==> src/rtl/pipe_field_controller.sv <==
// Obstacle pipe field: spawns, scrolls and respawns NUM_PIPES pipes and scores bird passes.
// Optional build macro PIPE_SPEEDUP_EN raises the scroll step with the score.
module pipe_field_controller #(
    parameter int NUM_PIPES     = 3,
    parameter int COORD_W       = 17,
    parameter int SCREEN_WIDTH  = 640,
    parameter int PIPE_WIDTH    = 52,
    parameter int PIPE_DISTANCE = 275,
    parameter int TIMER_DIVIDER = 200000,
    parameter int Y_MIN         = 40,
    parameter int RAND_LSB      = 4,
    parameter int BIRD_X        = 160,
    parameter int SPEEDUP_EVERY = 10,
    parameter int MAX_STEP      = 4
) (
    input  logic                          iClock,
    input  logic                          iReset,
    input  logic [1:0]                    iState,
    input  logic [31:0]                   iRandomNumber,
    output logic [NUM_PIPES*COORD_W-1:0]  oPipeX,
    output logic [NUM_PIPES*COORD_W-1:0]  oPipeY,
    output logic                          oTick,
    output logic                          oScorePulse,
    output logic [15:0]                   oScore
);
    localparam int TW = (TIMER_DIVIDER > 1) ? $clog2(TIMER_DIVIDER) : 1;
    localparam logic signed [COORD_W-1:0] INVALID_Y = '1;
    localparam logic signed [COORD_W-1:0] PW_S      = COORD_W'(PIPE_WIDTH);
    localparam logic signed [COORD_W-1:0] NEG_PW_S  = COORD_W'(-PIPE_WIDTH);
    localparam logic signed [COORD_W-1:0] PD_S      = COORD_W'(PIPE_DISTANCE);
    localparam logic signed [COORD_W-1:0] BIRD_S    = COORD_W'(BIRD_X);

    logic signed [COORD_W-1:0] x_q [NUM_PIPES];
    logic signed [COORD_W-1:0] x_d [NUM_PIPES];
    logic signed [COORD_W-1:0] y_q [NUM_PIPES];
    logic signed [COORD_W-1:0] y_d [NUM_PIPES];
    logic signed [COORD_W-1:0] x_tick [NUM_PIPES];
    logic signed [COORD_W-1:0] x_resp [NUM_PIPES];
    logic [NUM_PIPES-1:0]      pass;
    logic signed [COORD_W-1:0] rand_q;
    logic signed [COORD_W-1:0] step;
    logic [TW-1:0]             timer_q, timer_d;
    logic [15:0]               score_q, score_d;
    logic                      run, tick, fill_found, resp_found;
    logic                      unused_rand_bits;

    assign unused_rand_bits = ^iRandomNumber;
    assign run  = (iState == 2'd1) && !iReset;
    assign tick = run && (timer_q == TW'(TIMER_DIVIDER - 1));

`ifdef PIPE_SPEEDUP_EN
    logic [7:0] pts_q, pts_d, level_q, level_d;

    // level saturates at MAX_STEP-1 so step never exceeds MAX_STEP
    assign step = {{(COORD_W-8){1'b0}}, level_q} + COORD_W'(1);

    always_comb begin
        pts_d   = pts_q;
        level_d = level_q;
        if (score_d != score_q) begin
            if (pts_q == 8'(SPEEDUP_EVERY - 1)) begin
                pts_d = '0;
                if (level_q < 8'(MAX_STEP - 1))
                    level_d = level_q + 8'd1;
            end else begin
                pts_d = pts_q + 8'd1;
            end
        end
    end

    always_ff @(posedge iClock) begin
        if (iReset || iState == 2'd0) begin
            pts_q   <= '0;
            level_q <= '0;
        end else begin
            pts_q   <= pts_d;
            level_q <= level_d;
        end
    end
`else
    localparam int unused_speed_cfg = SPEEDUP_EVERY + MAX_STEP;
    assign step = COORD_W'(1);
`endif

    // x_resp uses the predecessor's post-tick X so spacing stays exact
    for (genvar gi = 0; gi < NUM_PIPES; gi++) begin : g_pipe
        assign x_tick[gi] = tick ? (x_q[gi] - step) : x_q[gi];
        assign x_resp[gi] = x_tick[(gi + NUM_PIPES - 1) % NUM_PIPES] + PD_S;
        assign pass[gi]   = tick && (y_q[gi] != INVALID_Y)
                            && (x_q[gi] + PW_S >= BIRD_S)
                            && (x_tick[gi] + PW_S < BIRD_S);
        assign oPipeX[gi*COORD_W +: COORD_W] = x_q[gi];
        assign oPipeY[gi*COORD_W +: COORD_W] = y_q[gi];
    end

    always_comb begin
        timer_d    = timer_q;
        score_d    = score_q;
        fill_found = 1'b0;
        resp_found = 1'b0;
        for (int i = 0; i < NUM_PIPES; i++) begin
            x_d[i] = x_q[i];
            y_d[i] = y_q[i];
        end
        if (run) begin
            timer_d = tick ? '0 : timer_q + TW'(1);
            for (int i = 0; i < NUM_PIPES; i++)
                x_d[i] = x_tick[i];
            for (int i = 0; i < NUM_PIPES; i++) begin
                if (!fill_found && y_q[i] == INVALID_Y) begin
                    fill_found = 1'b1;
                    y_d[i]     = rand_q;
                end
            end
            for (int i = 0; i < NUM_PIPES; i++) begin
                if (!fill_found && !resp_found && x_q[i] < NEG_PW_S) begin
                    resp_found = 1'b1;
                    x_d[i]     = x_resp[i];
                    y_d[i]     = rand_q;
                end
            end
            if (|pass && score_q != 16'hFFFF)
                score_d = score_q + 16'd1;
        end
    end

    always_ff @(posedge iClock) begin
        rand_q <= COORD_W'(Y_MIN) + {{(COORD_W-8){1'b0}}, iRandomNumber[RAND_LSB +: 8]};
        if (iReset || iState == 2'd0) begin
            for (int i = 0; i < NUM_PIPES; i++) begin
                x_q[i] <= COORD_W'(SCREEN_WIDTH + i * PIPE_DISTANCE);
                y_q[i] <= INVALID_Y;
            end
            timer_q <= '0;
            score_q <= '0;
        end else begin
            x_q     <= x_d;
            y_q     <= y_d;
            timer_q <= timer_d;
            score_q <= score_d;
        end
    end

    assign oTick       = tick;
    assign oScorePulse = |pass;
    assign oScore      = score_q;
endmodule

==> config.mk <==
export PLATFORM = ihp-sg13g2
export DESIGN_NAME = pipe_field_controller
export DESIGN_NICKNAME = d
export VERILOG_FILES = /design/src/rtl/pipe_field_controller.sv
export SDC_FILE = /design/constraint.sdc
export NUM_CORES = 1
export LEC_CHECK = 0
export ABC_AREA = 1
export BUFFER_PORTS_ARGS = -buffer_cell sg13g2_buf_2
export CAP_MARGIN = 20
export CORE_UTILIZATION = 30
export DETAILED_ROUTE_END_ITERATION = 7
export PLACE_DENSITY = 0.53
export SLEW_MARGIN = 20
export SYNTH_ARGS = -nofsm -noshare
export SYNTH_HDL_FRONTEND = slang
export SYNTH_SLANG_ARGS = --single-unit
==> constraint.sdc <==
create_clock -name iClock -period 2 [get_ports iClock]
set_input_delay 0.1 -clock iClock [delete_from_list [all_inputs] [get_ports iClock]]
set_output_delay 0.1 -clock iClock [all_outputs]
set_load 0.02 [all_outputs]
==> summary.txt, run 1 <==
Clock tree
  – H-tree depth: 5
  – Clock Tree Root: buf_8
  – Clock buffer depth: 3
  – Clk slew on worst S/H paths: 20 ps
  – CTS Buf Count: 49
  – CTS tree: built
  – CTS sink cnt: 124
  – Worst skew pair latency: 380 ps

Floorplan
  – Die span in y: 260.5 um
  – I/O pins: 156
  – Floorplan die width: 260.5 um
  – Tap Cells: 0
  – Die area: 67880 sq um
  – Initial core utilization: 0.3040
  – Standard-cell rows: 59
  – Core area: 50210 sq um

Final layout
  – Area grow syn2layout: 44.16%
  – Share of cells above drive strength 1: 0.2298
  – FF/Latch Area: 6084 sq um
  – Fillers: 3277
  – Design Area, Final: 22000 sq um
  – Finished Layout Cells: 1819
  – Diodes inserted: 0
  – Nets: 1852
  – Footprint of the multi-input gates: 8141 sq um

Critical path
  – Crit start category: flip-flop
  – RR Startpoint: timer_q[16]
  – CP required: 1900 ps
  – CP startpoint: timer_q[16]
  – CP Class: reg -> out
  – Peak fanout along the critical path: 4
  – Worst EP arrival: 2570 ps
  – Setup crit end kind: output port

Logic synthesis
  – Yosys synthesis warning count: 1
  – Syn Inst Count: 1192
  – Cell Area, Synth: 15260 sq um
  – Sequential area share after synthesis: 0.3981
  – Synthesized area per cell: 12.80 sq um
  – Count of cell types in the netlist: 34
  – Synth Register Bits: 124

Placement
  – DP Wirelength: 33400 um
  – GPL Wtd Cong: 0.5754
  – Port Buffers: 131
  – Area of placed instances: 19390 sq um
  – Placed cell count: 1710
  – Dpl ws: -509.2 ps

Worst hold path
  – Worst hold path type: in -> reg
  – Hold_sp: iState[1]

Route
  – Avg WL per Cell: 23.09 um
  – First drt pass iteration count: 5
  – Via Count: 9516
  – Remaining DRCs: 0
  – Detailed Route WL: 42010 um
  – Vias/cell: 5.231
  – DR iter-0 viols: 380
  – Remaining antenna violation count: 0

STA
  – Hold WS: 104.1 ps
  – Crit share post-route: 1.337
  – Min cycle time layout: 2674 ps
  – Setup Skew: 15.01 ps
  – Max-fanout violation count: 1
  – Final Hold Fails: 0
  – Final Setup Violations: 46
  – PnR worst setup slack: -673.6 ps
  – Pin slew with the least headroom to its limit: 312.7 ps
  – Fmax: 0.3740 GHz
  – Max Slew Vio Count: 0
  – Relative slew slack: 0.8753
  – RSZ-0062 raised after global routing: yes

Outcome
  – Failing checks: fanout limit, setup timing
  – Status: complete, but fails checks

Run
  – Max cap viols: 0

Global route
  – GR Util All Layers: 0.08055
  – First-pass GRT wire length: 63810 um
  – GRT overflow: 0
  – Initial antenna violation count: 0
  – Vias in the first global route: 9595
  – Largest net degree at the start of global routing: 17

Pwr
  – Peak supply drop: 9.808 mV
  – Total power: 0.007353 W
  – Leakage power: 1857 nW
  – Power Dens Cells: 334.2 nW/um^2
==> metal layers <==
layer | routed length (um) | track usage | part of all wire
Metal5 | 0 | 0 | 0
Metal4 | 1122 | 0 | 0.027
Metal2 | 21900 | 0.1943 | 0.52
Metal3 | 18980 | 0.1338 | 0.45
==> where the power goes <==
part	total [W]	switching [W]	internal, W
Clock	0.00340	0.00102	0.00238
Sequential	0.00338	0.0000407	0.00334
Combinational	0.000571	0.000364	0.000206
Total	0.00735	0.00143	0.00592
==> cells in the final DEF (no fill, tap or decap), types with 73 or more instances in the layout <==
cell / count
tiehi: 124
buf_2: 166
dfrbpq_1: 119
nor2_1: 74
inv_1: 142
nand2_1: 168
o21ai_1: 84
buf_1: 320
nand3_1: 73
a21oi_1: 127
==> through the flow <==
| step | TNS (ps) | utilization |
|---|---|---|
| 3_5_place_dp | -14810 | 0.3861 |
| 2_1_floorplan | -2026 | - |
| 4_1_cts | -17320 | 0.4234 |
| 3_3_place_gp | -12990 | 0.3861 |
| 6_report | -16220 | 0.4382 |
| 5_1_grt | -24710 | 0.4382 |
==> area by class of cell <==
class / count / area share
Multi-Input combinational cell: 844 / 0.3701
Clock buffer: 50 / 0.06870
Sequential cell: 124 / 0.2765
Inverter: 155 / 0.04041
Tie cell: 124 / 0.04091
Timing Repair Buffer: 518 / 0.2024
Clock inverter: 4 / 0.0009897
==> critical path, cell delays in order (launching register included) <==
cell and delay (ps):
dfrbpq_2 190, inv_2 30, nor2_2 50, nand3_1 100, buf_1 100, nor3_2 140, nand4_1 190, buf_4 130
nor3_2 160, nand3_1 150, buf_4 120, nor2_2 60, nand2_2 70, nand2_2 50, nand3_1 140, nor2_2 80
nor2_2 40, nor2_2 50, nand2_2 50, buf_1 70, nand2_2 30, nand2_2 100, buf_8 110
==> path summary, 6_finish.rpt <==
kind | to | slack, ps | depth (start not counted)
max | oScorePulse | -670 | 22
min | oPipeX[17] | 100 | 4
max reg2reg | oScore[0] | -560 | 26
min reg2reg | timer_q[1] | 300 | 2
==> synth_stat cells, drive strengths merged <==
library cell | count | share of area
nor2 | 115 | 0.057
o21ai | 84 | 0.050
xor2 | 12 | 0.011
nand2b | 9 | 0.0061
nor3 | 35 | 0.022
a21oi | 153 | 0.095
nand2 | 237 | 0.12
inv | 155 | 0.056
nand3 | 73 | 0.043
nand4 | 22 | 0.016
nor4 | 14 | 0.010
and3 | 2 | 0.0017
a22oi | 3 | 0.0021
a21o | 4 | 0.0033
tiehi | 1 | 0.00048
nor2b | 20 | 0.012
nand3b | 6 | 0.0050
a221oi | 14 | 0.013
dfrbpq | 124 | 0.40
and2 | 5 | 0.0030
xnor2 | 36 | 0.034
buf | 68 | 0.042
==> sequential cells by signal, indices dropped and copies added, names as in the netlist <==
| name | cells |
|---|---|
| oPipeX | 51 |
| oPipeY | 30 |
| timer_q | 18 |
| oScore | 16 |
| rand_q | 9 |
==> repair_timing <==
item / CTS / global route
endpoints found under the setup margin: 47 / 72
setup buffers: 16 / 35
resized for setup: 14 / 130
hold buffers: 9 / 0
pin swaps: 18 / 66
hold endpoints to repair: 9 / 0
==> cells by family after synthesis <==
logic type | synth area share
AND/OR/NAND/NOR | 0.2939
AO/OA/AOI/OAI | 0.1636
buffers and inverters | 0.09832
flip-flops | 0.3981
XOR/XNOR | 0.04565
other | 0.0004756
Note: power is estimated with default switching activity, not from simulation.
==> run 2: changes to the inputs <==
CTS_BUF_LIST = sg13g2_buf_4   (was default)
==> run 2 against run 1 <==
- the flow still finishes with violations (fanout limit, setup timing)
- flip-flop and latch count did not move
- clock skew up 2.9 ps
- final area shrank 3.8%
- fmax is 1.0% lower
- count of clock-buffer cells in the layout shrank 1
- register-to-register slack hardly changed
- non-clock buffer count decreased by 3
- clock power fell by 51%
- combinational power about the same
- largest power group is now registers
- highest routed layer unchanged
==> summary.txt, run 2 (synthesis results as in run 1) <==
Pwr
  – Switching power: 0.001157 W (-19%)
  – Switch share: 0.2067 (+0.01261)
  – Power Dens Cells: 264.4 nW/um^2 (-21%)
  – Total power: 0.005596 W (-24%)
  – Cell internal pwr: 0.004437 W (-25%)
  – Peak supply drop: 4.696 mV (-52%)
  – Reg power frac: 0.602 (+0.143)
  – Clk pwr share: 0.296 (-0.167)
  – Comb power frac: 0.103 (+0.025)
  – Leakage power: 1875 nW (+0.98%)

Clock tree
  – CTS sink cnt: 124 (unchanged)
  – Clock buffer depth: 3 (unchanged)
  – CTS tree: built
  – H-tree depth: 5 (unchanged)
  – CTS Buf Count: 49 (unchanged)
  – Worst skew pair latency: 400 ps (+20 ps)
  – Clk slew on worst S/H paths: 40 ps (+20 ps)
  – Clock Tree Root: buf_4

Critical path
  – CP required: 1900 ps (about the same)
  – Crit start category: flip-flop
  – Peak fanout along the critical path: 4 (unchanged)
  – CP Cell Sequence: inv_2 -> nor2_2 -> nand3_1 -> buf_1 -> nor3_2 -> nand4_1 -> buf_4 -> nor3_2 -> buf_2 -> nand4_1 -> buf_1 -> a21oi_2 -> nand3_1 -> a21oi_1 -> nand2_1 -> nand2_2 -> buf_1 -> nand2_2 -> nand2_2 -> buf_8
  – CP max stage delay: 190 ps (about the same)
  – CP Class: reg -> out
  – Setup crit end kind: output port
  – Slowest cell on crit path: dfrbpq_2
  – Worst EP arrival: 2600 ps (+30 ps)

Floorplan
  – Floorplan die width: 260.5 um (unchanged)
  – Standard-cell rows: 59 (unchanged)
  – Die area: 67880 sq um (unchanged)
  – Tap Cells: 0 (unchanged)
  – Core area: 50210 sq um (unchanged)
  – Initial core utilization: 0.3040 (unchanged)
  – Die span in y: 260.5 um (unchanged)
  – I/O pins: 156 (unchanged)

Final layout
  – Share of cells above drive strength 1: 0.2225 (-0.007330)
  – Commonest non-fill, non-tap cell in the layout: buf_1
  – Diodes inserted: 0 (unchanged)
  – Post-layout util: 0.4216 (-0.01662)
  – Max reg flops: 51 (unchanged)
  – Nets: 1849 (-0.16%)
  – Area grow syn2layout: 38.69%
  – Fillers: 3362 (+2.6%)
  – Commonest cells after routing, fill and taps aside: buf_1, nand2_1, buf_2

Global route
  – Initial antenna violation count: 0 (unchanged)
  – Vias in the first global route: 9622 (+0.28%)
  – First-pass GRT wire length: 63810 um (unchanged)
  – GRT overflow: 0 (unchanged)
  – Largest net degree at the start of global routing: 17 (unchanged)
  – GR Util All Layers: 0.08058 (about the same)

Route
  – First drt pass iteration count: 5 (unchanged)
  – Remaining DRCs: 0 (unchanged)
  – DR iter-0 viols: 421 (+11%)
  – Via Count: 9466 (-0.53%)
  – Remaining antenna violation count: 0 (unchanged)
  – Avg WL per Cell: 23.03 um (-0.29%)
  – Vias/cell: 5.213 (-0.36%)
  – Detailed Route WL: 41810 um (-0.46%)

Placement
  – GPL Wtd Cong: 0.5754 (unchanged)
  – Port Buffers: 131 (unchanged)
  – DP Wirelength: 33400 um (unchanged)

STA
  – Setup Skew: 17.88 ps (+2.868 ps)
  – PnR worst setup slack: -700.9 ps (-27.20 ps)
  – Final Setup Violations: 48 (+4.3%)
  – Crit share post-route: 1.350 (+0.01360)
  – Max-fanout violation count: 1 (unchanged)
  – Fmax: 0.3703 GHz (-1.0%)
  – Final Hold Fails: 0 (unchanged)
  – Pin slew with the least headroom to its limit: 322.6 ps (+9.955 ps)
  – Min cycle time layout: 2701 ps (+27.20 ps)
  – RSZ-0062 raised after global routing: yes
  – Max Slew Vio Count: 0 (unchanged)
  – Relative slew slack: 0.8713 (-0.003970)

Worst hold path
  – Worst hold path type: in -> reg

Outcome
  – Failing checks: fanout limit, setup timing
  – Status: complete, but fails checks

Run
  – Max cap viols: 0 (unchanged)
-- run 2: area by class of cell --
cell class / count / area, sq um / share of cell area
clock inverters: 5 / 27.22 / 0.001286
tie cells: 124 / 899.9 / 0.04252
clock buffers: 49 / 711.2 / 0.03360
multi-input cells: 844 / 8087 / 0.3821
repair buffers: 515 / 4467 / 0.2111
flip-flops and latches: 124 / 6082 / 0.2874
inverters: 155 / 890.9 / 0.04209
-- run 2: worst max-delay path: cells and delay by family, from the launching register on --
kind | cells | cell delay, ps
simple gates | 11 | 1160
buf+inv | 7 | 680
flops | 1 | 190
compound gates | 2 | 190
-- run 2: power groups by stage --
stage | Combinational, W | Clock [W] | Sequential, W
final | 0.000574 | 0.00166 | 0.00337
after global routing | 0.000643 | 0.00183 | 0.00337
after CTS | 0.000551 | 0.00169 | 0.00337
after detailed placement | 0.000533 | 0 | 0.00340
after global placement | 0.000534 | 0 | 0.00340
after floorplan | 0.000276 | 0 | 0.00343
-- run 2: metal layers --
metal | wire, um | GRT usage | vias to the layer above
Metal5 | 0 | 0 | -
Metal1 | - | - | 5131
Metal4 | 1194 | 0.0006357 | 0
Metal2 | 21670 | 0.1935 | 4177
Metal3 | 18950 | 0.1340 | 158
-- run 2: metrics by stage --
stage / area (sq um) / setup TNS [ps] / instances / hold WS, ps / setup slack, ps
4_1_cts: 20520 / -16350 / 1792 / 50.00 / -719.3
5_1_grt: 21170 / -26330 / 1816 / 56.90 / -890.3
6_report: 21170 / -18270 / 1816 / 78.62 / -700.9
3_5_place_dp: 19390 / -14810 / 1710 / 191.7 / -509.2
2_1_floorplan: 16270 / -2026 / 1315 / 132.2 / -161.0
3_3_place_gp: 19390 / -12990 / 1710 / 191.5 / -448.3
-- run 2: timing repair --
action                                  in CTS  in global routing
pin swaps                                   19                 62
hold buffers                                 9                  0
gates resized for setup                     21                114
setup buffers                               20                 31
endpoints found under the hold margin        9                  0
endpoints found under the setup margin      46                 73
-- run 2: final timing paths --
check | startpoint | slack, ps | depth (start not counted) | end
setup / recovery | timer_q[16] | -700 | 20 | oScorePulse
hold reg to reg | timer_q[1] | 300 | 2 | timer_q[1]
setup reg to reg | timer_q[16] | -560 | 23 | oScore[3]
hold / removal | iState[1] | 80 | 4 | oPipeX[17]
